The PDK used here is IHP SG13G2 with a modified .lib file: the timing, capacitance and power values were changed, while the .lef, .gds and wire RC files are unchanged. All results below are for the modified .lib, and differ from what the original PDK gives.

===== config.mk =====
export PLATFORM = ihp-sg13g2
export DESIGN_NAME = combo_lock_param_flat
export DESIGN_NICKNAME = d
export VERILOG_FILES = /design/src/rtl/combo_lock_param_if.sv /design/src/rtl/combo_lock_param.sv /design/src/flat_wrapper.sv
export SDC_FILE = /design/constraint.sdc
export NUM_CORES = 1
export LEC_CHECK = 0
export ABC_AREA = 1
export BUFFER_PORTS_ARGS = -buffer_cell sg13g2_buf_2
export CORE_UTILIZATION = 66
export DETAILED_ROUTE_END_ITERATION = 10
export LIB_FILES = /design/modified/sg13g2_stdcell_typ_1p20V_25C.lib
export PLACE_DENSITY = 0.88
export SYNTH_ARGS = -nofsm -noshare
export SYNTH_HDL_FRONTEND = slang
export SYNTH_SLANG_ARGS = --single-unit

===== constraint.sdc =====
create_clock -name clk -period 2 [get_ports clk]
set_input_delay 0.4 -clock clk [delete_from_list [all_inputs] [get_ports clk]]
set_output_delay 0.4 -clock clk [all_outputs]
set_load 0.02 [all_outputs]

===== src/rtl/combo_lock_param_if.sv =====
// Strobe/status bundle between the key front end and combo_lock_param.
// master drives the entry strobes; slave is the lock itself.
interface combo_lock_param_if #(
    parameter int DIGITS   = 6,
    parameter int DW       = 4,
    parameter int MAX_FAIL = 3
);
    logic                            digit_valid;
    logic [DW-1:0]                   digit;
    logic                            relock;
    logic                            prog;
    logic                            open;
    logic                            closed;
    logic                            locked_out;
    logic                            illegal;
    logic [$clog2(DIGITS+1)-1:0]     progress;
    logic [$clog2(MAX_FAIL+1)-1:0]   fail_cnt;

    modport master (
        output digit_valid, digit, relock, prog,
        input  open, closed, locked_out, illegal, progress, fail_cnt
    );

    modport slave (
        input  digit_valid, digit, relock, prog,
        output open, closed, locked_out, illegal, progress, fail_cnt
    );
endinterface


===== src/rtl/combo_lock_param.sv =====
// Parametrised combination lock with programmable code, fail counter and timed lockout.
// Optional inactivity timeout on partial entries is built when COMBO_TIMEOUT_EN is defined.
module combo_lock_param #(
    parameter int                     DIGITS       = 6,
    parameter int                     DW           = 4,
    parameter int                     MAX_DIGIT    = 9,
    parameter logic [DIGITS*DW-1:0]   DEFAULT_CODE = 24'h165963,
    parameter int                     MAX_FAIL     = 3,
    parameter int                     LOCKOUT_CYC  = 16,
    parameter int                     TIMEOUT_CYC  = 64
) (
    input logic               clk,
    input logic               reset,
    combo_lock_param_if.slave bus
);

    localparam int PW = $clog2(DIGITS + 1);
    localparam int FW = $clog2(MAX_FAIL + 1);
    localparam int LW = $clog2(LOCKOUT_CYC + 1);
    localparam int CW = DIGITS * DW;

    if (DIGITS < 2) begin : g_chk_digits
        $error("combo_lock_param: DIGITS must be at least 2");
    end
    if (MAX_DIGIT > (1 << DW) - 1) begin : g_chk_max_digit
        $error("combo_lock_param: MAX_DIGIT does not fit in DW bits");
    end
    if (MAX_FAIL < 1 || LOCKOUT_CYC < 1 || TIMEOUT_CYC < 1) begin : g_chk_counts
        $error("combo_lock_param: MAX_FAIL, LOCKOUT_CYC and TIMEOUT_CYC must be positive");
    end

    typedef enum logic [2:0] {
        ENTRY,
        OPEN,
        CLOSED,
        LOCKOUT,
        PROG
    } state_t;

    state_t          state;
    logic [CW-1:0]   code;
    logic [CW-1:0]   staging;
    logic [CW-1:0]   staged_next;
    logic [PW-1:0]   progress;
    logic            mismatch;
    logic [FW-1:0]   fail_cnt;
    logic [LW-1:0]   lock_cnt;
    logic            open_r;
    logic            closed_r;
    logic            locked_r;
    logic            illegal_r;

    logic [DW-1:0]   code_digit;
    logic            digit_illegal;
    logic            digit_bad;
    logic            last_digit;

`ifdef COMBO_TIMEOUT_EN
    localparam int TW = $clog2(TIMEOUT_CYC + 1);
    logic [TW-1:0]   idle_cnt;
    logic            idle_run;
    logic            idle_hit;

    // Only a partially entered code in ENTRY is subject to the inactivity limit.
    assign idle_run = (state == ENTRY) && (progress != '0) && !bus.digit_valid;
    assign idle_hit = idle_run && (idle_cnt == TW'(TIMEOUT_CYC - 1));
`endif

    always_comb begin
        code_digit    = code[int'(progress) * DW +: DW];
        digit_illegal = int'(bus.digit) > MAX_DIGIT;
        digit_bad     = digit_illegal || (bus.digit != code_digit);
        last_digit    = (progress == PW'(DIGITS - 1));
        staged_next   = staging;
        staged_next[int'(progress) * DW +: DW] = bus.digit;
    end

    always_ff @(posedge clk) begin
        if (reset) begin
            state     <= ENTRY;
            code      <= DEFAULT_CODE;
            staging   <= '0;
            progress  <= '0;
            mismatch  <= 1'b0;
            fail_cnt  <= '0;
            lock_cnt  <= '0;
            open_r    <= 1'b0;
            closed_r  <= 1'b0;
            locked_r  <= 1'b0;
            illegal_r <= 1'b0;
`ifdef COMBO_TIMEOUT_EN
            idle_cnt  <= '0;
`endif
        end else begin
            illegal_r <= 1'b0;
            case (state)
                ENTRY: begin
                    if (bus.digit_valid) begin
                        illegal_r <= digit_illegal;
                        if (last_digit) begin
                            progress <= '0;
                            mismatch <= 1'b0;
                            if (!(mismatch || digit_bad)) begin
                                state    <= OPEN;
                                open_r   <= 1'b1;
                                fail_cnt <= '0;
                            end else if (int'(fail_cnt) + 1 < MAX_FAIL) begin
                                state    <= CLOSED;
                                closed_r <= 1'b1;
                                fail_cnt <= fail_cnt + FW'(1);
                            end else begin
                                state    <= LOCKOUT;
                                locked_r <= 1'b1;
                                fail_cnt <= FW'(MAX_FAIL);
                                lock_cnt <= LW'(LOCKOUT_CYC);
                            end
                        end else begin
                            progress <= progress + PW'(1);
                            mismatch <= mismatch || digit_bad;
                        end
                    end
`ifdef COMBO_TIMEOUT_EN
                    else if (idle_hit) begin
                        progress <= '0;
                        mismatch <= 1'b0;
                    end
`endif
                end

                OPEN: begin
                    if (bus.relock) begin
                        state  <= ENTRY;
                        open_r <= 1'b0;
                    end else if (bus.prog) begin
                        state    <= PROG;
                        staging  <= '0;
                        progress <= '0;
                    end
                end

                CLOSED: begin
                    if (bus.relock) begin
                        state    <= ENTRY;
                        closed_r <= 1'b0;
                    end
                end

                // Exit is decided while the counter still reads 1 so the lockout lasts LOCKOUT_CYC cycles.
                LOCKOUT: begin
                    if (lock_cnt == LW'(1)) begin
                        state    <= ENTRY;
                        locked_r <= 1'b0;
                        fail_cnt <= '0;
                        lock_cnt <= '0;
                    end else begin
                        lock_cnt <= lock_cnt - LW'(1);
                    end
                end

                PROG: begin
                    if (bus.relock) begin
                        state    <= ENTRY;
                        open_r   <= 1'b0;
                        progress <= '0;
                    end else if (bus.digit_valid) begin
                        if (digit_illegal) begin
                            illegal_r <= 1'b1;
                            state     <= OPEN;
                            progress  <= '0;
                        end else if (last_digit) begin
                            staging  <= staged_next;
                            code     <= staged_next;
                            state    <= OPEN;
                            progress <= '0;
                        end else begin
                            staging  <= staged_next;
                            progress <= progress + PW'(1);
                        end
                    end
                end

                default: begin
                    state    <= ENTRY;
                    progress <= '0;
                    mismatch <= 1'b0;
                    open_r   <= 1'b0;
                    closed_r <= 1'b0;
                    locked_r <= 1'b0;
                end
            endcase

`ifdef COMBO_TIMEOUT_EN
            if (idle_run && !idle_hit) begin
                idle_cnt <= idle_cnt + TW'(1);
            end else begin
                idle_cnt <= '0;
            end
`endif
        end
    end

    assign bus.open       = open_r;
    assign bus.closed     = closed_r;
    assign bus.locked_out = locked_r;
    assign bus.illegal    = illegal_r;
    assign bus.progress   = progress;
    assign bus.fail_cnt   = fail_cnt;

endmodule

===== src/flat_wrapper.sv =====
// flat-port wrapper written by rule: the top's interface ports become plain ports
module combo_lock_param_flat 
#(
    parameter int                     DIGITS       = 6,
    parameter int                     DW           = 4,
    parameter int                     MAX_DIGIT    = 9,
    parameter logic [DIGITS*DW-1:0]   DEFAULT_CODE = 24'h165963,
    parameter int                     MAX_FAIL     = 3,
    parameter int                     LOCKOUT_CYC  = 16,
    parameter int                     TIMEOUT_CYC  = 64
)
  (clk, reset, bus_digit_valid, bus_digit, bus_relock, bus_prog, bus_open, bus_closed, bus_locked_out, bus_illegal, bus_progress, bus_fail_cnt);
  combo_lock_param_if #(.DIGITS(DIGITS), .DW(DW), .MAX_FAIL(MAX_FAIL)) bus_i ();
  input logic clk;
  input logic reset;
  input wire logic [$bits(bus_i.digit_valid)-1:0] bus_digit_valid;
  input wire logic [$bits(bus_i.digit)-1:0] bus_digit;
  input wire logic [$bits(bus_i.relock)-1:0] bus_relock;
  input wire logic [$bits(bus_i.prog)-1:0] bus_prog;
  output wire logic [$bits(bus_i.open)-1:0] bus_open;
  output wire logic [$bits(bus_i.closed)-1:0] bus_closed;
  output wire logic [$bits(bus_i.locked_out)-1:0] bus_locked_out;
  output wire logic [$bits(bus_i.illegal)-1:0] bus_illegal;
  output wire logic [$bits(bus_i.progress)-1:0] bus_progress;
  output wire logic [$bits(bus_i.fail_cnt)-1:0] bus_fail_cnt;
  assign bus_i.digit_valid = bus_digit_valid;
  assign bus_i.digit = bus_digit;
  assign bus_i.relock = bus_relock;
  assign bus_i.prog = bus_prog;
  assign bus_open = bus_i.open;
  assign bus_closed = bus_i.closed;
  assign bus_locked_out = bus_i.locked_out;
  assign bus_illegal = bus_i.illegal;
  assign bus_progress = bus_i.progress;
  assign bus_fail_cnt = bus_i.fail_cnt;
  combo_lock_param #(.DIGITS(DIGITS), .DW(DW), .MAX_DIGIT(MAX_DIGIT), .DEFAULT_CODE(DEFAULT_CODE), .MAX_FAIL(MAX_FAIL), .LOCKOUT_CYC(LOCKOUT_CYC), .TIMEOUT_CYC(TIMEOUT_CYC)) u_core (.clk(clk), .reset(reset), .bus(bus_i));
endmodule

===== ihp-sg13g2_excerpts/config.mk =====
# From ihp-sg13g2/config.mk (excerpt)
# The design's config.mk overrides what is set with ?=.
export DONT_USE_CELLS += \
sg13g2_lgcp_1 \
sg13g2_sighold \
sg13g2_slgcp_1 \
sg13g2_dfrbp_2
export IO_PLACER_V ?= Metal2
export IO_PLACER_H ?= Metal3
export CORE_MARGIN ?= 17.5
export PLACE_DENSITY ?= 0.65
export MIN_ROUTING_LAYER    ?= Metal2
export MAX_ROUTING_LAYER    ?= Metal5

===== ihp-sg13g2_excerpts/tech.lef =====
# From ihp-sg13g2/lef/sg13g2_tech.lef (excerpt)
LAYER Metal2
  TYPE ROUTING ;
  DIRECTION VERTICAL ;
  PITCH 0.48 ;
  WIDTH 0.20 ;
END Metal2
LAYER Metal3
  TYPE ROUTING ;
  DIRECTION HORIZONTAL ;
  PITCH 0.42 ;
  WIDTH 0.20 ;
END Metal3
LAYER Metal4
  TYPE ROUTING ;
  DIRECTION VERTICAL ;
  PITCH 0.48 ;
  WIDTH 0.20 ;
END Metal4
LAYER Metal5
  TYPE ROUTING ;
  DIRECTION HORIZONTAL ;
  PITCH 0.42 ;
  WIDTH 0.20 ;
END Metal5
# From ihp-sg13g2/lef/sg13g2_stdcell.lef (excerpt)
SITE CoreSite
  CLASS CORE ;
  SIZE 0.48 BY 3.78 ;
END CoreSite

===== ihp-sg13g2_excerpts/setRC.tcl =====
# From ihp-sg13g2/setRC.tcl (excerpt)
# Resistance in kohm and capacitance in pF, per um of wire. Final timing uses extracted values instead.
set_layer_rc -layer Metal2 -resistance 2.53519E-03 -capacitance 1.69121E-04
set_layer_rc -layer Metal3 -resistance 1.54329E-03 -capacitance 1.82832E-04
set_layer_rc -layer Metal4 -resistance 6.31424E-04 -capacitance 1.66454E-04
set_layer_rc -layer Metal5 -resistance 6.84051E-04 -capacitance 8.57431E-05
set_wire_rc -signal -resistance 2.07259E-03 -capacitance 1.73072E-04
set_wire_rc -clock -resistance 2.48603E-03 -capacitance 1.44812E-04

===== ihp-sg13g2_excerpts/modified/cells.lib =====
/* modified .lib (not the original values) */
/* Excerpt of the modified library that the flow read. Cells: for some kinds of gate, the type with
   the most instances after synthesis of the first run. Some cells of the worst setup path after
   layout of the first run are included. Delay tables are given for some arcs of that path, cut to
   the rows and columns near its slews and loads. Further tables are examples, with their first few
   index points only. Other cells, attributes and tables are omitted. */
/* /design/modified/sg13g2_stdcell_typ_1p20V_25C.lib (modified) */
library (sg13g2_stdcell_typ_1p20V_25C) {
  delay_model : table_lookup;
  capacitive_load_unit (1,pf);
  leakage_power_unit : "1pW";
  time_unit : "1ns";
  voltage_unit : "1V";
  input_threshold_pct_fall : 50;
  input_threshold_pct_rise : 50;
  nom_voltage : 1.2;
  output_threshold_pct_fall : 50;
  output_threshold_pct_rise : 50;
  slew_lower_threshold_pct_fall : 20;
  slew_lower_threshold_pct_rise : 20;
  slew_upper_threshold_pct_fall : 80;
  slew_upper_threshold_pct_rise : 80;
  power_lut_template (POWER_7x7ds1) {
    variable_1 : input_transition_time;
    variable_2 : total_output_net_capacitance;
  }
  lu_table_template (TIMING_DELAY_7x7ds1) {
    variable_1 : input_net_transition;
    variable_2 : total_output_net_capacitance;
  }
  power_lut_template (passive_POWER_7x1ds1) {
    variable_1 : input_transition_time;
  }
  cell (sg13g2_a21oi_1) {
    area : 9.072;
    cell_leakage_power : 165.992;
    pin (Y) {
      direction : "output";
      function : "!((A1*A2)+B1)";
      max_capacitance : 0.3;
      timing () {
        related_pin : "A1";
        timing_sense : negative_unate;
        timing_type : combinational;
        cell_rise (TIMING_DELAY_7x7ds1) {
          index_1 ("0.0186, 0.0966, 0.174");
          index_2 ("0.001, 0.0234");
          values ( \
            "0.0539467, 0.205508", \
            "0.083545, 0.242836", \
            "0.0997471, 0.27422" \
          );
        }
      }
    }
    pin (A1) {
      direction : "input";
      capacitance : 0.00298378;
    }
    pin (A2) {
      direction : "input";
      capacitance : 0.003019;
    }
    pin (B1) {
      direction : "input";
      capacitance : 0.00284951;
    }
  }
  cell (sg13g2_buf_1) {
    area : 7.2576;
    cell_leakage_power : 127.968;
    pin (X) {
      direction : "output";
      function : "A";
      max_capacitance : 0.3;
      timing () {
        related_pin : "A";
        timing_sense : positive_unate;
        timing_type : combinational;
        cell_rise (TIMING_DELAY_7x7ds1) {
          index_1 ("0.0186, 0.0966");
          index_2 ("0.001, 0.0234");
          values ( \
            "0.0452278, 0.104937", \
            "0.0755066, 0.135797" \
          );
        }
      }
    }
    pin (A) {
      direction : "input";
      capacitance : 0.00212759;
    }
  }
  cell (sg13g2_dfrbpq_1) {
    area : 48.9888;
    cell_leakage_power : 382.887;
    pin (Q) {
      direction : "output";
      function : "IQ";
      max_capacitance : 0.3;
      timing () {
        related_pin : "CLK";
        timing_sense : non_unate;
        timing_type : rising_edge;
        cell_rise (TIMING_DELAY_7x7ds1) {
          index_1 ("0.0186, 0.0966, 0.174");
          index_2 ("0.0234, 0.039, 0.0648");
          values ( \
            "0.137365, 0.164221, 0.20878", \
            "0.161015, 0.187943, 0.232281", \
            "0.176855, 0.203776, 0.248107" \
          );
        }
      }
    }
    pin (CLK) {
      direction : "input";
      capacitance : 0.00218805;
      internal_power () {
        rise_power (passive_POWER_7x1ds1) {
          index_1 ("0.0186, 0.0966");
          values ( \
            "0.012041, 0.0116199" \
          );
        }
      }
    }
    pin (D) {
      direction : "input";
      capacitance : 0.0011215;
    }
    pin (RESET_B) {
      direction : "input";
      capacitance : 0.00401846;
    }
    ff (IQ,IQN) {
      clear : "RESET_B'";
      clocked_on : "CLK";
      next_state : "D";
    }
  }
  cell (sg13g2_inv_1) {
    area : 5.4432;
    cell_leakage_power : 82.5342;
    pin (Y) {
      direction : "output";
      function : "!(A)";
      max_capacitance : 0.3;
      timing () {
        related_pin : "A";
        timing_sense : negative_unate;
        timing_type : combinational;
        cell_rise (TIMING_DELAY_7x7ds1) {
          index_1 ("0.0186, 0.0966");
          index_2 ("0.001, 0.0234, 0.039");
          values ( \
            "0.0187139, 0.0772562, 0.116605", \
            "0.0362484, 0.115915, 0.156831" \
          );
        }
      }
    }
    pin (A) {
      direction : "input";
      capacitance : 0.00306817;
    }
  }
  cell (sg13g2_nand2_1) {
    area : 7.2576;
    cell_leakage_power : 121.868;
    pin (Y) {
      direction : "output";
      function : "!(A*B)";
      max_capacitance : 0.3;
    }
    pin (A) {
      direction : "input";
      capacitance : 0.00268391;
    }
    pin (B) {
      direction : "input";
      capacitance : 0.00276965;
    }
  }
  cell (sg13g2_nand3_1) {
    area : 9.072;
    pin (Y) {
      direction : "output";
      function : "!(A*B*C)";
      max_capacitance : 0.3;
      timing () {
        related_pin : "C";
        timing_sense : negative_unate;
        timing_type : combinational;
        cell_fall (TIMING_DELAY_7x7ds1) {
          index_1 ("0.0186, 0.0966");
          index_2 ("0.001, 0.0234, 0.039");
          values ( \
            "0.053722, 0.180962, 0.268316", \
            "0.0779193, 0.210337, 0.29816" \
          );
        }
      }
    }
    pin (A) {
      direction : "input";
      capacitance : 0.00267819;
    }
    pin (B) {
      direction : "input";
      capacitance : 0.00279883;
    }
    pin (C) {
      direction : "input";
      capacitance : 0.00277063;
    }
  }
  cell (sg13g2_nor2_1) {
    area : 7.2576;
    cell_leakage_power : 66.3388;
    pin (Y) {
      direction : "output";
      function : "!(A+B)";
      max_capacitance : 0.3;
      timing () {
        related_pin : "A";
        timing_sense : negative_unate;
        timing_type : combinational;
        cell_fall (TIMING_DELAY_7x7ds1) {
          index_1 ("0.0186, 0.0966");
          index_2 ("0.001, 0.0234");
          values ( \
            "0.0246441, 0.0751263", \
            "0.050408, 0.120782" \
          );
        }
      }
      internal_power () {
        related_pin : "B";
        rise_power (POWER_7x7ds1) {
          index_1 ("0.0186, 0.0966, 0.174");
          index_2 ("0.001, 0.0234, 0.039");
          values ( \
            "0.0015888, 0.00188597, 0.00188775", \
            "0.00152947, 0.00170581, 0.00173107", \
            "0.00163907, 0.00169008, 0.00170362" \
          );
        }
      }
    }
    pin (A) {
      direction : "input";
      capacitance : 0.00304068;
    }
    pin (B) {
      direction : "input";
      capacitance : 0.00291906;
    }
  }
  cell (sg13g2_nor2b_2) {
    area : 12.7008;
    pin (Y) {
      direction : "output";
      function : "!(A+!B_N)";
      max_capacitance : 0.6;
      timing () {
        related_pin : "B_N";
        timing_sense : positive_unate;
        timing_type : combinational;
        cell_rise (TIMING_DELAY_7x7ds1) {
          index_1 ("0.0186, 0.0966");
          index_2 ("0.001, 0.0468");
          values ( \
            "0.0769862, 0.209702", \
            "0.114252, 0.247084" \
          );
        }
      }
    }
    pin (A) {
      direction : "input";
      capacitance : 0.00567165;
    }
    pin (B_N) {
      direction : "input";
      capacitance : 0.00268047;
    }
  }
  cell (sg13g2_o21ai_1) {
    area : 9.072;
    cell_leakage_power : 165.898;
    pin (Y) {
      direction : "output";
      function : "!((A1+A2)*B1)";
      max_capacitance : 0.3;
      timing () {
        related_pin : "A1";
        timing_sense : negative_unate;
        timing_type : combinational;
        cell_rise (TIMING_DELAY_7x7ds1) {
          index_1 ("0.0186, 0.0966");
          index_2 ("0.001, 0.0234");
          values ( \
            "0.0634994, 0.212446", \
            "0.0905809, 0.24323" \
          );
        }
      }
      internal_power () {
        related_pin : "B1";
        rise_power (POWER_7x7ds1) {
          index_1 ("0.0186, 0.0966");
          index_2 ("0.001, 0.0234, 0.039");
          values ( \
            "0.00188149, 0.00245205, 0.00244358", \
            "0.0017111, 0.00218983, 0.00223313" \
          );
        }
      }
    }
    pin (A1) {
      direction : "input";
      capacitance : 0.00286582;
    }
    pin (A2) {
      direction : "input";
      capacitance : 0.00283951;
    }
    pin (B1) {
      direction : "input";
      capacitance : 0.00272819;
    }
  }
  cell (sg13g2_tiehi) {
    area : 7.2576;
    cell_leakage_power : 84.7765;
    pin (L_HI) {
      direction : "output";
      function : "1";
    }
  }
  cell (sg13g2_xnor2_1) {
    area : 14.5152;
    cell_leakage_power : 161.657;
    pin (Y) {
      direction : "output";
      function : "!(A^B)";
      max_capacitance : 0.3;
      timing () {
        related_pin : "A";
        timing_sense : non_unate;
        timing_type : combinational;
        cell_rise (TIMING_DELAY_7x7ds1) {
          index_1 ("0.0186, 0.0966, 0.174");
          index_2 ("0.001, 0.0234");
          values ( \
            "0.0587478, 0.201328", \
            "0.0884928, 0.23607", \
            "0.106971, 0.266076" \
          );
        }
      }
    }
    pin (A) {
      direction : "input";
      capacitance : 0.00466609;
    }
    pin (B) {
      direction : "input";
      capacitance : 0.0042233;
    }
  }
}

# results with the modified .lib
# Word level (Yosys, flattened, before mapping)
# Index checks and enable logic that the tools add are counted.
[op_classes]
addsub = 5
mul = 0
n_div = 0
n_lt_le_gt_ge = 2
n_eq_ne = 24
n_shift = 3
muxes = 64
n_bitwise = 6
reduce_logical = 20
[op_table]
columns = ["op", "n"]
rows = [
  ["24-bit 2-to-1 mux", 5],
  ["3-bit 2-to-1 mux", 18],
  ["24-bit case mux with 2 select lines", 1],
  ["5-bit negation with 33-bit output", 1],
  ["4-bit by 33-bit variable shift with 24-bit output (first input constant)", 1],
  ["4-bit by 33-bit indexed part select with 24-bit output", 1],
  ["32-bit by 3-bit less-than comparator with 1-bit output (second input constant)", 1],
  ["5-bit 2-to-1 mux", 5],
  ["24-bit bitwise mux", 1],
  ["24-bit by 6-bit indexed part select with 4-bit output", 1],
  ["1-bit 2-to-1 mux", 20],
  ["5-bit AND reduction", 4],
  ["2-bit inequality test (second input constant)", 9],
  ["6-bit AND reduction", 3],
  ["3-bit case mux with 5 select lines", 1],
  ["3-bit case mux with 4 select lines", 1],
  ["2-bit 2-to-1 mux", 5],
  ["2-bit by 1-bit inequality test with 1-bit output (second input constant)", 5],
  ["5-bit case mux with 2 select lines", 1],
  ["1-bit case mux with 3 select lines", 3],
  ["7-bit AND reduction", 1],
  ["3-bit by 2-bit == test with 1-bit output (second input constant)", 2],
  ["3-bit == test (second input constant)", 2],
  ["3-bit inequality test (second input constant)", 2],
  ["20 further kinds", 30],
]
[word_totals]
register_bits = 66
latch_bits = 0
ram_bits = 0
rom_bits = 0
in_bits = 9
word_cells = 135
mem_count = 0

# Logic depth before layout (Yosys ltp)
# Gate-level depths: netlist of the first run.
[depth]
ltp_word = 8
ltp_mapped = 19
depth_no_buf = 16

# Worst setup path before layout of the first run
# OpenSTA, ideal clock, no wires.
[synth_path]
path_type = "input-to-reg"
start = "input bus_digit[1]"
end = "register u_core.state[0]"
setup_time_ns = 0.071
arrival_time_ns = 1.186
required_ns = 1.929
slack_ns = 0.742
stages = 9
path_cell_list = "inv_1 -> a21oi_1 -> nor2_1 -> a21oi_1 -> nand4_1 -> inv_2 -> nand4_1 -> nand2b_1 -> inv_1"
[synth_between]
elab_chain_len = 7
elab_cells_between_ends = 13
cone_classes = "1 x order compare; 2 x eq/ne; 7 x mux; 3 x reduce/logical"
[synth_lines]
columns = ["item", "line_no", "source"]
rows = [
  ["from (decl)", "flat_wrapper.sv:17", "input wire logic [$bits(bus_i.digit)-1:0] bus_digit;"],
  ["4-bit greater-than comparator or 4-bit inequality test (tied branches)", "combo_lock_param.sv:71, combo_lock_param.sv:72", ""],
  ["1-bit logical OR", "combo_lock_param.sv:72", "digit_bad = digit_illegal || (bus.digit != code_digit);"],
  ["1-bit logical OR", "combo_lock_param.sv:103", "if (!(mismatch || digit_bad)) begin"],
  ["3-bit 2-to-1 mux", "combo_lock_param.sv:103", ""],
  ["3-bit 2-to-1 mux", "combo_lock_param.sv:100", "if (last_digit) begin"],
  ["3-bit 2-to-1 mux", "combo_lock_param.sv:98", "if (bus.digit_valid) begin"],
  ["3-bit case mux with 5 select lines", "combo_lock_param.sv:96", "case (state)"],
  ["to (signal assigned)", "combo_lock_param.sv:104", "state <= OPEN;"],
  ["to (signal assigned)", "combo_lock_param.sv:108", "state <= CLOSED;"],
  ["to (signal assigned)", "combo_lock_param.sv:112", "state <= LOCKOUT;"],
  ["to (decl)", "combo_lock_param.sv:40", "state_t state;"],
]
# Several ways; a longest one is shown, not always the timed one. The select of a mux whose other input is x is not followed.
# A chain may end at the register's enable or synchronous reset.

# Worst setup path in the final report of the first run
[layout_path]
start = "register u_core.progress[1] (netlist: u_core.bus.progress[1])"
end = "register u_core.lock_cnt[3]"
[layout_between]
elab_chain_len = 6
elab_cells_between_ends = 8
cone_classes = "4 x eq/ne; 1 x shift; 3 x reduce/logical"
[layout_lines]
columns = ["item", "line_no", "source"]
rows = [
  ["from (decl)", "combo_lock_param.sv:44", "logic [PW-1:0] progress;"],
  ["from (signal assigned)", "combo_lock_param.sv:118", "progress <= progress + PW'(1);"],
  ["from (signal assigned)", "combo_lock_param.sv:177", "progress <= progress + PW'(1);"],
  ["24-bit by 6-bit indexed part select with 4-bit output", "combo_lock_param.sv:70", "code_digit = code[int'(progress) * DW +: DW];"],
  ["4-bit inequality test", "combo_lock_param.sv:72", ""],
  ["1-bit logical OR", "combo_lock_param.sv:72", ""],
  ["1-bit logical OR", "combo_lock_param.sv:103", ""],
  ["2-bit by 1-bit inequality test with 1-bit output (no source line)", "-", ""],
  ["5-bit AND reduction (no source line) *", "-", ""],
  ["to (signal assigned)", "combo_lock_param.sv:115", "lock_cnt <= LW'(LOCKOUT_CYC);"],
  ["to (signal assigned)", "combo_lock_param.sv:156", "lock_cnt <= lock_cnt - LW'(1);"],
  ["to (decl)", "combo_lock_param.sv:47", "logic [LW-1:0] lock_cnt;"],
]
# Mark *: on every way between the ends. The rest lies on a longest branch, timed or not.

# The excerpt's cells in the synthesized netlist of the first run
[synth_cell_usage]
columns = ["cell_type", "n", "area_um2"]
rows = [
  ["nor2_1", 77, 558.8],
  ["o21ai_1", 74, 671.3],
  ["inv_1", 65, 353.8],
  ["nand2_1", 63, 457.2],
  ["dfrbpq_1", 62, 3037.3],
  ["a21oi_1", 53, 480.8],
  ["nand3_1", 12, 108.9],
  ["buf_1", 10, 72.6],
  ["xnor2_1", 2, 29.0],
  ["nor2b_2", 2, 25.4],
  ["tiehi", 1, 7.3],
  ["types not in the excerpt (18)", 80, 879.9],
  ["total", 501, 6682.4],
]

# Worst setup path after layout of the first run, arc by arc
# With extracted wires. A load is pins plus wire; the timer also models wire resistance, so a delay can differ from the table's value at that load.
[layout_launch]
path_type = "reg-to-reg"
launch_clk_at_ns = 0.2909
[layout_arcs]
columns = ["cell_type", "arc", "edges", "input_wire_delay_ns", "input_transition_ns", "output_load_pF", "arc_delay_ns", "t_out_ns"]
rows = [
  ["dfrbpq_1", "CLK -> Q", "rise -> rise", 0.0000, 0.0267, 0.0464, 0.1790, 0.4699],
  ["nand2_1", "A -> Y", "rise -> fall", 0.0006, 0.1195, 0.0265, 0.1775, 0.6479],
  ["nor2_1", "B -> Y", "fall -> rise", 0.0007, 0.1554, 0.0041, 0.0884, 0.7370],
  ["nor2_1", "A -> Y", "rise -> fall", 0.0000, 0.0731, 0.0108, 0.0707, 0.8077],
  ["nand2_1", "B -> Y", "fall -> rise", 0.0002, 0.0509, 0.0040, 0.0438, 0.8518],
  ["nand2_1", "A -> Y", "rise -> fall", 0.0000, 0.0331, 0.0150, 0.0894, 0.9412],
  ["nand2_1", "A -> Y", "fall -> rise", 0.0003, 0.0928, 0.0043, 0.0520, 0.9935],
  ["nand2_1", "A -> Y", "rise -> fall", 0.0000, 0.0394, 0.0035, 0.0442, 1.0378],
  ["nand2_1", "A -> Y", "fall -> rise", 0.0000, 0.0330, 0.0036, 0.0323, 1.0701],
  ["nor2b_2", "B_N -> Y", "rise -> rise", 0.0000, 0.0354, 0.0138, 0.1220, 1.1922],
  ["nand3_1", "C -> Y", "rise -> fall", 0.0003, 0.0740, 0.0276, 0.2252, 1.4176],
  ["nand3_1", "A -> Y", "fall -> rise", 0.0008, 0.2302, 0.0343, 0.2100, 1.6284],
  ["nand2_2", "A -> Y", "rise -> fall", 0.0005, 0.1709, 0.0038, 0.0647, 1.6936],
  ["nor2b_1", "B_N -> Y", "fall -> fall", 0.0000, 0.0464, 0.0059, 0.0811, 1.7747],
]
[layout_path_end]
arrival_time_ns = 1.7748
required_ns = 2.2154
slack_ns = 0.4407

# results with the modified .lib
==> results of run 1 <==
## layer usage
| metal | track usage (%) | vias to the layer above |
|---|---|---|
| Metal1 | - | 1791 |
| Metal4 | 0.256 | 2 |
| Metal2 | 25.9 | 1586 |
| Metal3 | 14.8 | 158 |
| Metal5 | 0 | - |
## cells in the final DEF, fill, tap and decap left out, drive strengths merged
cell type | netlist | final
inv | 73 | 73
tiehi | 1 | 62
nor2b | 14 | 14
dfrbpq | 62 | 62
buf | 21 | 58
nand2 | 77 | 77
nor4 | 1 | 1
nor3 | 8 | 8
nor2 | 82 | 82
a22oi | 2 | 2
nand4 | 8 | 8
nand3 | 12 | 12
a21o | 6 | 6
nand2b | 4 | 4
o21ai | 74 | 74
a21oi | 54 | 54
xnor2 | 2 | 2
## registers in the layout, indices dropped and copies added, names as in the netlist
register / cells
u_core.bus.locked_out: 1
u_core.bus.open: 1
u_core.lock_cnt: 5
u_core.bus.illegal: 1
u_core.state: 3
u_core.mismatch: 1
u_core.bus.closed: 1
u_core.staging: 20
u_core.bus.fail_cnt: 2
u_core.bus.progress: 3
u_core.code: 24
## Yosys cell counts
cell	instances	share of area, %
sg13g2_a21o_1	6	1.1
sg13g2_inv_1	65	5.3
sg13g2_buf_4	3	0.65
sg13g2_buf_1	10	1.1
sg13g2_a21oi_2	1	0.22
sg13g2_xnor2_1	2	0.43
sg13g2_nand3_1	12	1.6
sg13g2_nor2b_2	2	0.38
sg13g2_nand2_1	63	6.8
sg13g2_nor4_1	1	0.16
sg13g2_buf_2	6	0.81
sg13g2_nor2_1	77	8.4
sg13g2_nor2_2	5	0.81
sg13g2_buf_8	1	0.35
sg13g2_inv_8	1	0.27
sg13g2_nand2b_1	3	0.41
sg13g2_inv_2	6	0.65
sg13g2_a22oi_1	2	0.32
sg13g2_dfrbpq_1	62	45
sg13g2_a21oi_1	53	7.2
sg13g2_nand2_2	14	2.3
sg13g2_nand4_1	8	1.3
sg13g2_tiehi	1	0.11
sg13g2_nand2b_2	1	0.22
sg13g2_inv_4	1	0.16
sg13g2_o21ai_1	74	10
sg13g2_buf_16	1	0.68
sg13g2_nor3_1	8	1.1
sg13g2_nor2b_1	12	1.6
## critical path: stages, from the launching register on
cell	delay (ps)
sg13g2_dfrbpq_1	180
sg13g2_nand2_1	180
sg13g2_nor2_1	90
sg13g2_nor2_1	70
sg13g2_nand2_1	40
sg13g2_nand2_1	90
sg13g2_nand2_1	50
sg13g2_nand2_1	40
sg13g2_nand2_1	30
sg13g2_nor2b_2	120
sg13g2_nand3_1	230
sg13g2_nand3_1	210
sg13g2_nand2_2	60
sg13g2_nor2b_1	80
## power by group
part           internal (mW)  switching, mW
Clock                  0.623          0.311
Combinational          0.262          0.694
Sequential              1.97         0.0707
Total                   2.86           1.08
## logic make-up (layout without fill, tap and decap cells)
group                     after synthesis  count (layout)  share of synthesized area, %
DFF                                    62              62                          45.5
buffers and inverters                  94             131                          9.96
xor gates and xnor gates                2               2                         0.434
and+or+nand+nor                       206             206                          25.1
other                                   1              62                         0.109
AOI/OAI and AO/OA                     136             136                          18.9
## area by class of cell
type                       count  area, sq um
clock buffer                  19          410
fill                         437         2250
inverter                      73          426
multi-input combinational    344         2970
sequential                    62         3040
tie                           62          450
timing repair buffer          39          314
## worst paths after layout
check | end | from | slack [ps]
setup reg to reg | u_core.lock_cnt[3] | u_core.bus.progress[1] | 440
hold reg to reg | u_core.code[11] | u_core.code[11] | 200
setup / recovery | u_core.lock_cnt[3] | u_core.bus.progress[1] | 440
hold / removal | u_core.code[11] | u_core.code[11] | 200
==> summary.md, run 1 <==
| Metric | Value |
|---|---|
| Hold path cells | 2 |
| Post-layout net count | slightly above 600 |
| Run status | finished, violations left |
| Setup TNS after final layout | 0 ps |
| Largest driver fanout on the critical path | 6 |
| Number of optimization iterations in the first detailed-route pass | 4 |
| Cell count of the worst reg-to-reg path | 13 |
| Share of the core filled with cells | just under 80% |
| Number of non-filler instances in the completed layout | ~600 |
| HPWL after DPL | 9600 um |
| Share of post-route cells with drive strength above 1 | 11.2% |
| Portion of the clock cycle consumed by the worst path in the final layout | 78.0% |
| Worst slew pin tran | around 340 ps |
| Setup repair after global routing missed its margin | false |
| Horizontal die dimension | about 140 um |
| Drt total wl | between 10,000 and 15,000 um |
| Cell area after layout | approximately 0.0076 sq mm |
| Number of hold-slack violations in the final timing report | 0 |
| Max-capacitance violation count | 0 |
| Number of standard cells after synthesis | between 500 and 600 |
| Achievable clock frequency | around 0.64 GHz |
| Remaining global-route overflow | 0 |
| Clock tree from TritonCTS | built |
| Metal4 WL | between 800 and 900 um |
| Reg clk slew, reported paths | approximately 30 ps |
| Least setup slack across all paths after layout | about 440 ps |
| Wire length on Metal3 | 5150 um |
| Worst setup path class | flip-flop to flip-flop |
| Yosys warning count | 1 |
| Detail-routed net length per standard cell | about 20 um |
| Number of port buffers | 17 |
| First-iteration detailed-routing DRC count | between 300 and 400 |
| Number of antenna violations at the first check in global routing | 0 |
| Setup-violating endpoint count in the final report | 0 |
| Share of synthesized area occupied by flip-flops and latches | a little under half |
| Fin Clk Skew | just over 7 ps |
| Endpoint arrival time on the critical path | about 1800 ps |
| Boundary Pins | 18 |
| Startpoint types | flip-flop |
| Well tap count | 0 |
| Inst Count DP | between 500 and 600 |
| Final GP Congestion | roughly 0.46 |
| Largest voltage drop on the vdd net | a little under 8 mV |
| Crit. End Element | flip-flop |
| Antenna Cells | 0 |
| GR Util All Layers | between 9 and 10% |
| Number of hold-repair buffers added at the cts stage | 0 |
| Final ANT Viol Nets | 0 |
| Total chip power | around 3.9 mW |
| Req. time, crit path | 2220 ps |
| Post-synthesis instance area | ~0.0067 sq mm |
| Effective utilization at floorplan | between 60% and 70% |
| H-tree Lvls | 4 |
| Dpl cell area | 0.00720 sq mm |
| Max Used Layer | Metal5 |
| Number of max-fanout violations in the final report | 1 |
| Clk Latency, worst-skew pair | between 200 and 300 ps |
| FP Rows | 26 |
| Relative slew slack | a little under nine tenths |
| Core area | between 0.009 and 0.01 sq mm |
| Vias post-DR | ~3,500 |
| Height of the chip | 136 um |
| Clock Root Buffer | sg13g2_buf_4 |
| Worst Hold Margin | approximately 200 ps |
| Metal2 WL | 6160 um |
| Pre-CTS setup slack | a little under 300 ps |
| Pin count of the biggest net entering global routing | 17 |
| Power per Cell Area | approximately 520 mW/mm^2 |
| Leakage power of the design | ~230 nW |
| Total CTS buffers | 17 |
| Number of design rule violations left after detail routing | 0 |
| Number of sinks driven by the clock tree | 62 |
| Full die area | between 0.015 and 0.02 sq mm |
| Cell variety after synth | 29 |
| Number of global-route vias before repair | ~3,300 |
| Via density | about 6 |
| Layout overhead on the synthesized area | 13.9% |
| Classification of the worst-slack hold path | flip-flop to flip-flop |
| Violations in the final reports | fanout limit |
| Min Tclk post-route | ~1600 ps |
| Number of gates resized after cts | 0 |
| Postcts setup bufs | 0 |
| Seq cells post-synth | 62 |
| Synthesized area divided by synthesized cell count | ~13 sq um |
| Maximum count of clock buffers along a single path | 2 |
| Pins Over Slew Limit | 0 |
| First-pass GRT wire length | 20,200 um |
Power figures use the tool's default switching activity.
==> run 2: changes to the inputs <==
--- a/config.mk
+++ b/config.mk
@@ -5,12 +5,12 @@
 export SDC_FILE = /design/constraint.sdc
 export NUM_CORES = 1
 export LEC_CHECK = 0
-export ABC_AREA = 1
+export ABC_AREA = 0
 export BUFFER_PORTS_ARGS = -buffer_cell sg13g2_buf_2
-export CORE_UTILIZATION = 66
+export CORE_UTILIZATION = 60
 export DETAILED_ROUTE_END_ITERATION = 10
 export LIB_FILES = /design/modified/sg13g2_stdcell_typ_1p20V_25C.lib
-export PLACE_DENSITY = 0.88
+export PLACE_DENSITY = 0.81
 export SYNTH_ARGS = -nofsm -noshare
 export SYNTH_HDL_FRONTEND = slang
 export SYNTH_SLANG_ARGS = --single-unit
==> constraint.sdc (replaced) <==
create_clock -name clk -period 1.6 [get_ports clk]
set_input_delay 0.32 -clock clk [delete_from_list [all_inputs] [get_ports clk]]
set_output_delay 0.32 -clock clk [all_outputs]
set_load 0.02 [all_outputs]
# results with the modified .lib
==> run 2 against run 1 <==
The flow still finishes with violations (fanout limit). Via count decreased by 9.4%. First-iteration DRC count shrank 1.3%. Cell count decreased by 12%. Cell area decreased by 2.8%. Global-route usage is 0.59 points lower. Wire length grew 1.3%. Sequential share of layout area is 1.1 points higher. Clock-buffer cell count unchanged. Sequential cell count is the same. Register-to-register slack got worse by 210 ps. Clock power grew 26%. Power down 8.5%.
==> summary.md, run 2 <==
| Metric | Value |
|---|---|
| Cell area after layout | 0.00740 sq mm (was 0.00761 sq mm) |
| Worst slew pin tran | 289 ps (was 345 ps) |
| Share of the core filled with cells | 73.6% (was 77.2%) |
| Startpoint types | flip-flop (unchanged) |
| Leakage power of the design | 255 nW (was 232 nW) |
| Remaining global-route overflow | 0 (unchanged) |
| First-pass GRT wire length | 20,300 um (was 20,200 um) |
| Postcts setup bufs | 0 (unchanged) |
| Clock tree from TritonCTS | built (unchanged) |
| Detail-routed net length per standard cell | 23.4 um (was 20.3 um) |
| Height of the chip | 138 um (was 136 um) |
| Total CTS buffers | 17 (unchanged) |
| Mux contribution to synthesized area | 3.78% (was 0%) |
| First-iteration detailed-routing DRC count | 297 (was 301) |
| Share of synthesized area occupied by flip-flops and latches | 47.9% (was 45.5%) |
| FP Rows | 26 (unchanged) |
| Worst Hold Margin | 191 ps (was 204 ps) |
| H-tree Lvls | 4 (unchanged) |
| Drt total wl | 12,300 um (was 12,200 um) |
| Number of standard cells after synthesis | 421 (was 501) |
| Largest voltage drop on the vdd net | 4.18 mV (was 7.74 mV) |
| Critical-path top delay cell | sg13g2_a221oi_1 (was sg13g2_nand3_1) |
| Leading area contributor after synthesis | sg13g2_dfrbpq_1 (unchanged) |
| Via density | 6.08 (was 5.90) |
| Run status | finished, violations left (unchanged) |
| List of most frequent post-synthesis cells | sg13g2_dfrbpq_1, sg13g2_nand2_1, sg13g2_nor2_1 (was sg13g2_nor2_1, sg13g2_o21ai_1, sg13g2_inv_1) |
| Maximum count of clock buffers along a single path | 2 (unchanged) |
| Crit. End Element | flip-flop (unchanged) |
| Achievable clock frequency | 0.730 GHz (was 0.641 GHz) |
| Horizontal die dimension | 138 um (was 136 um) |
| Fin Clk Skew | 5.17 ps (was 7.04 ps) |
| Share of post-route cells with drive strength above 1 | 7.78% (was 11.2%) |
| Min Tclk post-route | 1370 ps (was 1560 ps) |
| Seq cells post-synth | 62 (unchanged) |
| Yosys warning count | 1 (unchanged) |
| Worst setup path class | flip-flop to flip-flop (unchanged) |
| Number of port buffers | 17 (unchanged) |
| Final GP Congestion | 0.495 (was 0.460) |
| Biggest register | u_core.code (unchanged) |
| Number of optimization iterations in the first detailed-route pass | 4 (unchanged) |
| Final ANT Viol Nets | 0 (unchanged) |
| Number of hold-slack violations in the final timing report | 0 (unchanged) |
| Top library cells by usage in the layout, fill and taps aside | sg13g2_dfrbpq_1, sg13g2_tiehi, sg13g2_nand2_1, sg13g2_nor2_1, sg13g2_buf_1 (was sg13g2_nor2_1, sg13g2_o21ai_1, sg13g2_inv_1, sg13g2_nand2_1) |
| CP max stage delay | 220 ps (was 230 ps) |
| Cell variety after synth | 32 (was 29) |
| Number of gates resized after cts | 0 (unchanged) |
| Post-synthesis instance area | 0.00634 sq mm (was 0.00668 sq mm) |
| Compound-gate portion of the synthesized area | 15.5% (was 18.9%) |
| Main area contributors after synthesis | sg13g2_dfrbpq_1, sg13g2_nand2_1, sg13g2_nor2_1, sg13g2_a21oi_1, sg13g2_o21ai_1 (was sg13g2_dfrbpq_1, sg13g2_o21ai_1, sg13g2_nor2_1, sg13g2_a21oi_1, sg13g2_nand2_1) |
| Antenna Cells | 0 (unchanged) |
| Filler cell count | 497 (was 437) |
| Pin count of the biggest net entering global routing | 17 (unchanged) |
| Metal4 WL | 646 um (was 861 um) |
| Core area | 0.0100 sq mm (was 0.00986 sq mm) |
| Relative slew slack | 88.5% (was 86.2%) |
| Number of antenna violations at the first check in global routing | 0 (unchanged) |
| Violations in the final reports | fanout limit (unchanged) |
| Post-layout net count | 536 (was 608) |
| Req. time, crit path | 1800 ps (was 2220 ps) |
| Vias post-DR | 3,205 (was 3,537) |
| Setup repair after global routing missed its margin | false (unchanged) |
| Power per Cell Area | 486 mW/mm^2 (was 517 mW/mm^2) |
| Internal reg-to-reg setup slack | 230 ps (was 440 ps) |
| Clock Root Buffer | sg13g2_buf_4 (unchanged) |
| Dominant synthesized flop cell | sg13g2_dfrbpq_1 (unchanged) |
| XOR/XNOR Fraction of Synth Area | 0.458% (was 0.434%) |
| Effective utilization at floorplan | 63.1% (was 67.8%) |
| Max-capacitance violation count | 0 (unchanged) |
| Main combinational cell family by area after synthesis | simple AND/OR/NAND/NOR gates (unchanged) |
| HPWL after DPL | 9260 um (was 9600 um) |
| Number of sinks driven by the clock tree | 62 (unchanged) |
| Number of global-route vias before repair | 3,302 (was 3,298) |
| GR Util All Layers | 9.29% (was 9.88%) |
| Number of max-fanout violations in the final report | 1 (unchanged) |
| Inst Count DP | 508 (was 580) |
| Number of flip-flops under the largest register name | 24 (unchanged) |
| Cell with the most instances on the worst path | sg13g2_a221oi_1 (was sg13g2_nand2_1) |
| Area share of the leading cell type in the synthesized netlist | 47.9% (was 45.5%) |
| Number of design rule violations left after detail routing | 0 (unchanged) |
| Synthesized area divided by synthesized cell count | 15.1 sq um (was 13.3 sq um) |
| Full die area | 0.0190 sq mm (was 0.0184 sq mm) |
| Setup-violating endpoint count in the final report | 0 (unchanged) |
| Dpl cell area | 0.00699 sq mm (was 0.00720 sq mm) |
| Metal2 WL | 6030 um (was 6160 um) |
| Max Used Layer | Metal4 (was Metal5) |
| Largest driver fanout on the critical path | 8 (was 6) |
| Classification of the worst-slack hold path | flip-flop to flip-flop (unchanged) |
| Endpoint arrival time on the critical path | 1570 ps (was 1770 ps) |
| Most common cell in the synthesized netlist | sg13g2_dfrbpq_1 (was sg13g2_nor2_1) |
| Pins Over Slew Limit | 0 (unchanged) |
| Clk Latency, worst-skew pair | 290 ps (about the same) |
| Setup TNS after final layout | 0 ps (unchanged) |
| Cells along the critical path | nor2b_2, and2_1, a21oi_2, a221oi_1, nand4_1, buf_2, a221oi_1 (was nand2_1, nor2_1, nor2_1, nand2_1, nand2_1, nand2_1, nand2_1, nand2_1, nor2b_2, nand3_1, nand3_1, nand2_2, nor2b_1) |
| Number of hold-repair buffers added at the cts stage | 0 (unchanged) |
| Number of non-filler instances in the completed layout | 527 (was 599) |
| Basic-gate share of the synthesized area counting and, or, nand and nor cells | 26.6% (was 25.1%) |
| Reg clk slew, reported paths | 30 ps (about the same) |
| Boundary Pins | 18 (unchanged) |
| Portion of the clock cycle consumed by the worst path in the final layout | 85.6% (was 78.0%) |
| Registers with the most flip-flops | u_core.code: 24 flops, u_core.staging: 20 flops, u_core.lock_cnt: 5 flops (unchanged) |
| Wire length on Metal3 | 5670 um (was 5150 um) |
| Layout overhead on the synthesized area | 16.6% (was 13.9%) |
| Well tap count | 0 (unchanged) |
==> run 2: final timing paths <==
check / endpoint / startpoint / depth (start not counted)
worst min register to register: u_core.bus.closed / u_core.bus.closed / 2
worst min-delay path: u_core.bus.closed / u_core.bus.closed / 2
worst max register to register: u_core.lock_cnt[0] / u_core.bus.progress[2] / 7
worst max-delay path: u_core.lock_cnt[0] / u_core.bus.progress[2] / 7
==> run 2: routing by layer <==
| layer | track usage, % | vias to the layer above |
|---|---|---|
| Metal1 | - | 1662 |
| Metal2 | 22.2 | 1421 |
| Metal3 | 15.2 | 122 |
| Metal4 | 0.731 | 0 |
| Metal5 | 0 | - |
==> run 2: per-stage QoR <==
step           power (mW)  worst slack [ps]
4_1_cts              3.61               248
3_3_place_gp         2.43               199
2_1_floorplan        2.38               258
3_5_place_dp         2.43               120
6_report             3.60               230
5_1_grt              3.70               110
==> run 2: cell type report <==
class / count / area [sq um] / area share, %
tie: 62 / 450 / 6.08
timing repair buffer: 59 / 464 / 6.28
sequential: 62 / 3040 / 41.1
multi-input combinational: 308 / 2940 / 39.8
clock buffer: 19 / 410 / 5.54
inverter: 17 / 92.5 / 1.25
==> run 2: critical path, delay by kind of cell, from the launching register on <==
family / cells / cell delay [ps]
simple gates: 3 / 510
compound gates: 3 / 470
flops: 1 / 170
buf+inv: 1 / 130
==> run 2: cell families after synthesis <==
group           after synthesis
xor+xnor                      2
mux                          11
simple gates                197
flops                        62
compound gates               98
other cells                   1
buf+inv                      50
==> run 2: power by group <==
part	switching [mW]	total [mW]	internal, mW
Sequential	0.00668	2.26	2.25
Clock	0.403	1.18	0.779
Combinational	0.102	0.155	0.0522
Total	0.512	3.60	3.09
==> run 3: changes to the inputs <==
--- a/config.mk
+++ b/config.mk
@@ -9,6 +9,7 @@
 export BUFFER_PORTS_ARGS = -buffer_cell sg13g2_buf_2
 export CORE_UTILIZATION = 60
 export DETAILED_ROUTE_END_ITERATION = 10
+export GPL_TIMING_DRIVEN = 0
 export LIB_FILES = /design/modified/sg13g2_stdcell_typ_1p20V_25C.lib
 export PLACE_DENSITY = 0.81
 export SYNTH_ARGS = -nofsm -noshare
# results with the modified .lib
==> run 3 against run 2 <==
The run still ends with fanout limit unresolved. Sequential share of layout area is 0.96 points lower. Global-route usage is 0.67 points higher. Non-clock buffer count is 21 higher. Fmax is 9.6% lower. Combinational power is 8% higher. Sequential power hardly changed. Sequential cell count stayed put. Die area stayed put. Clock-buffer cell count stayed put.
==> summary.md, run 3 (synthesis gave the netlist of run 2 again) <==
| Metric | Value |
|---|---|
| Internal reg-to-reg setup slack | 90 ps (was 230 ps) |
| HPWL after DPL | 9990 um (was 9260 um) |
| Final ANT Viol Nets | 0 (unchanged) |
| Run status | finished, violations left (unchanged) |
| Relative slew slack | 79.6% (was 88.5%) |
| Number of port buffers | 12 (was 17) |
| Total CTS buffers | 17 (unchanged) |
| Biggest register | u_core.code (unchanged) |
| Registers with the most flip-flops | u_core.code: 24 flops, u_core.staging: 20 flops, u_core.lock_cnt: 5 flops (unchanged) |
| Buffering stage count on the worst path with inverters included | 4 (was 1) |
| Drt total wl | 13,200 um (was 12,300 um) |
| Largest voltage drop on the vdd net | 3.64 mV (was 4.18 mV) |
| Core area | 0.0100 sq mm (unchanged) |
| Number of optimization iterations in the first detailed-route pass | 4 (unchanged) |
| Effective utilization at floorplan | 63.1% (unchanged) |
| First-iteration detailed-routing DRC count | 351 (was 297) |
| Share of the core filled with cells | 75.4% (was 73.6%) |
| GR Layer Usage Metal3 | 16.0% (was 15.2%) |
| Violations in the final reports | fanout limit (unchanged) |
| Number of hold-slack violations in the final timing report | 0 (unchanged) |
| Worst slew pin tran | 512 ps (was 289 ps) |
| Min Tclk post-route | 1510 ps (was 1370 ps) |
| Clk Latency, worst-skew pair | 290 ps (about the same) |
| Worst setup path class | flip-flop to flip-flop (unchanged) |
| Number of hold-repair buffers added at the cts stage | 0 (unchanged) |
| Crit path depth | 9 (was 7) |
| Cells along the critical path | buf_1, buf_1, a21oi_1, a21o_1, a221oi_1, buf_2, and4_1, buf_1, o21ai_1 (was nor2b_2, and2_1, a21oi_2, a221oi_1, nand4_1, buf_2, a221oi_1) |
| Height of the chip | 138 um (unchanged) |
| Horizontal die dimension | 138 um (unchanged) |
| Capture instance of the worst register-to-register path | u_core.lock_cnt[4] (was u_core.lock_cnt[0]) |
| Pin count of the biggest net entering global routing | 17 (unchanged) |
| Setup-violating endpoint count in the final report | 0 (unchanged) |
| Full die area | 0.0190 sq mm (unchanged) |
| Number of max-fanout violations in the final report | 1 (unchanged) |
| Vias post-DR | 3,357 (was 3,205) |
| Pins Over Slew Limit | 0 (unchanged) |
| Leakage power of the design | 247 nW (was 255 nW) |
| Number of antenna violations at the first check in global routing | 0 (unchanged) |
| Boundary Pins | 18 (unchanged) |
| Number of global-route vias before repair | 3,373 (was 3,302) |
| Setup TNS after final layout | 0 ps (unchanged) |
| Cell with the most instances on the worst path | sg13g2_buf_1 (was sg13g2_a221oi_1) |
| Power per Cell Area | 474 mW/mm^2 (was 486 mW/mm^2) |
| Layout overhead on the synthesized area | 19.4% (was 16.6%) |
| Critical Path Source | u_core.bus.progress[1] (was u_core.bus.progress[2]) |
| Endpoint arrival time on the critical path | 1730 ps (was 1570 ps) |
| Crit. End Element | flip-flop (unchanged) |
| Number of flip-flops under the largest register name | 24 (unchanged) |
| Startpoint types | flip-flop (unchanged) |
| Pre-CTS setup slack | -269 ps (was 120 ps) |
| Fin Clk Skew | 4.97 ps (was 5.17 ps) |
| FP Rows | 26 (unchanged) |
| Routing usage on Metal2 | 24.3% (was 22.2%) |
| CP max stage delay | 190 ps (was 220 ps) |
| Remaining global-route overflow | 0 (unchanged) |
| Dpl cell area | 0.00709 sq mm (was 0.00699 sq mm) |
| Classification of the worst-slack hold path | flip-flop to flip-flop (unchanged) |
| Endpoint of the worst setup timing path | u_core.lock_cnt[4] (was u_core.lock_cnt[0]) |
| Critical-path top delay cell | sg13g2_a221oi_1 (unchanged) |
| Max-capacitance violation count | 0 (unchanged) |
| Detail-routed net length per standard cell | 24.2 um (was 23.4 um) |
| Least setup slack across all paths after layout | 85.4 ps (was 230 ps) |
| Maximum count of clock buffers along a single path | 2 (unchanged) |
| Antenna Cells | 0 (unchanged) |
| Cell area after layout | 0.00758 sq mm (was 0.00740 sq mm) |
| Final GP Congestion | 0.464 (was 0.495) |
| Reg clk slew, reported paths | 30 ps (about the same) |
| Routing usage on Metal4 | 0.585% (was 0.731%) |
| Clock Root Buffer | sg13g2_buf_4 (unchanged) |
| Achievable clock frequency | 0.660 GHz (was 0.730 GHz) |
| Number of sinks driven by the clock tree | 62 (unchanged) |
| Top library cells by usage in the layout, fill and taps aside | sg13g2_buf_1, sg13g2_dfrbpq_1, sg13g2_tiehi, sg13g2_nand2_1, sg13g2_nor2_1 (was sg13g2_dfrbpq_1, sg13g2_tiehi, sg13g2_nand2_1, sg13g2_nor2_1, sg13g2_buf_1) |
| First-pass GRT wire length | 21,200 um (was 20,300 um) |
| Clock tree from TritonCTS | built (unchanged) |
| Number of design rule violations left after detail routing | 0 (unchanged) |
| Portion of the clock cycle consumed by the worst path in the final layout | 94.7% (was 85.6%) |
| RR Startpoint | u_core.bus.progress[1] (was u_core.bus.progress[2]) |
| Post-layout net count | 557 (was 536) |
| Global route hottest layer | Metal2 (unchanged) |
| Share of post-route cells with drive strength above 1 | 7.30% (was 7.78%) |
| Via density | 6.13 (was 6.08) |
| GR Util All Layers | 9.96% (was 9.29%) |
| Well tap count | 0 (unchanged) |
| Crit-path leading delay family | buffers and inverters (was simple AND/OR/NAND/NOR gates) |
| H-tree Lvls | 4 (unchanged) |
| Cell count of the worst reg-to-reg path | 9 (was 7) |
| Req. time, crit path | 1810 ps (was 1800 ps) |
| Largest driver fanout on the critical path | 8 (unchanged) |
==> run 3: cell count changes in the layout (fill, tap and decap cells not counted) <==
cell | before | now
sg13g2_buf_1 | 39 | 62
sg13g2_buf_4 | 1 | 3
sg13g2_buf_2 | 22 | 17
sg13g2_nand2_2 | 0 | 1
sg13g2_buf_8 | 16 | 17
sg13g2_nand2_1 | 59 | 58
==> run 3: final cells by class <==
cell class                      instances  area [sq um]
Buffer                                 33           263
Clock buffer                           19           410
Fill cell                             460          2470
Inverter                               17          92.5
Multi-Input combinational cell        308          2950
Sequential cell                        62          3040
Tie cell                               62           450
Timing Repair Buffer                   47           376
==> run 3: report_power, final <==
group | internal, mW | total [mW] | switching [mW]
Sequential | 2.25 | 2.26 | 0.00460
Combinational | 0.0564 | 0.167 | 0.111
Clock | 0.779 | 1.17 | 0.386
==> run 3: per-layer routing <==
metal / share of wire, % / up-vias / routed length [um]
Metal1: - / 1696 / -
Metal2: 47 / 1498 / 6190
Metal3: 46 / 161 / 6070
Metal4: 7.4 / 2 / 978
Metal5: 0.023 / - / 3
==> run 3: stage by stage <==
stage	instances	hold WS (ps)	total power, mW
2_1_floorplan	482	180	2.38
3_3_place_gp	494	184	2.42
3_5_place_dp	521	191	2.43
4_1_cts	543	196	3.60
5_1_grt	548	197	3.70
6_report	548	191	3.59
==> run 3: repair_timing <==
item | in CTS | in global routing
pin swaps | 1 | 3
setup buffers | 3 | 5
setup endpoints to repair | 6 | 30
cloned | 0 | 0
resized for setup | 0 | 3
==> run 3: worst min path at each step <==
stage	startpoint	to	cells past startpoint
floorplan	u_core.mismatch	u_core.mismatch	2
global placement	u_core.bus.closed	u_core.bus.closed	2
detailed placement	u_core.bus.open	u_core.bus.open	2
CTS	u_core.bus.closed	u_core.bus.closed	2
global route	bus_digit[0]	u_core.code[20]	3
finish	u_core.bus.closed	u_core.bus.closed	2
==> run 3: worst min-delay path: stages (launching register included) <==
cell and delay (ps):
sg13g2_dfrbpq_1 110, sg13g2_nand2_1 30, sg13g2_o21ai_1 40
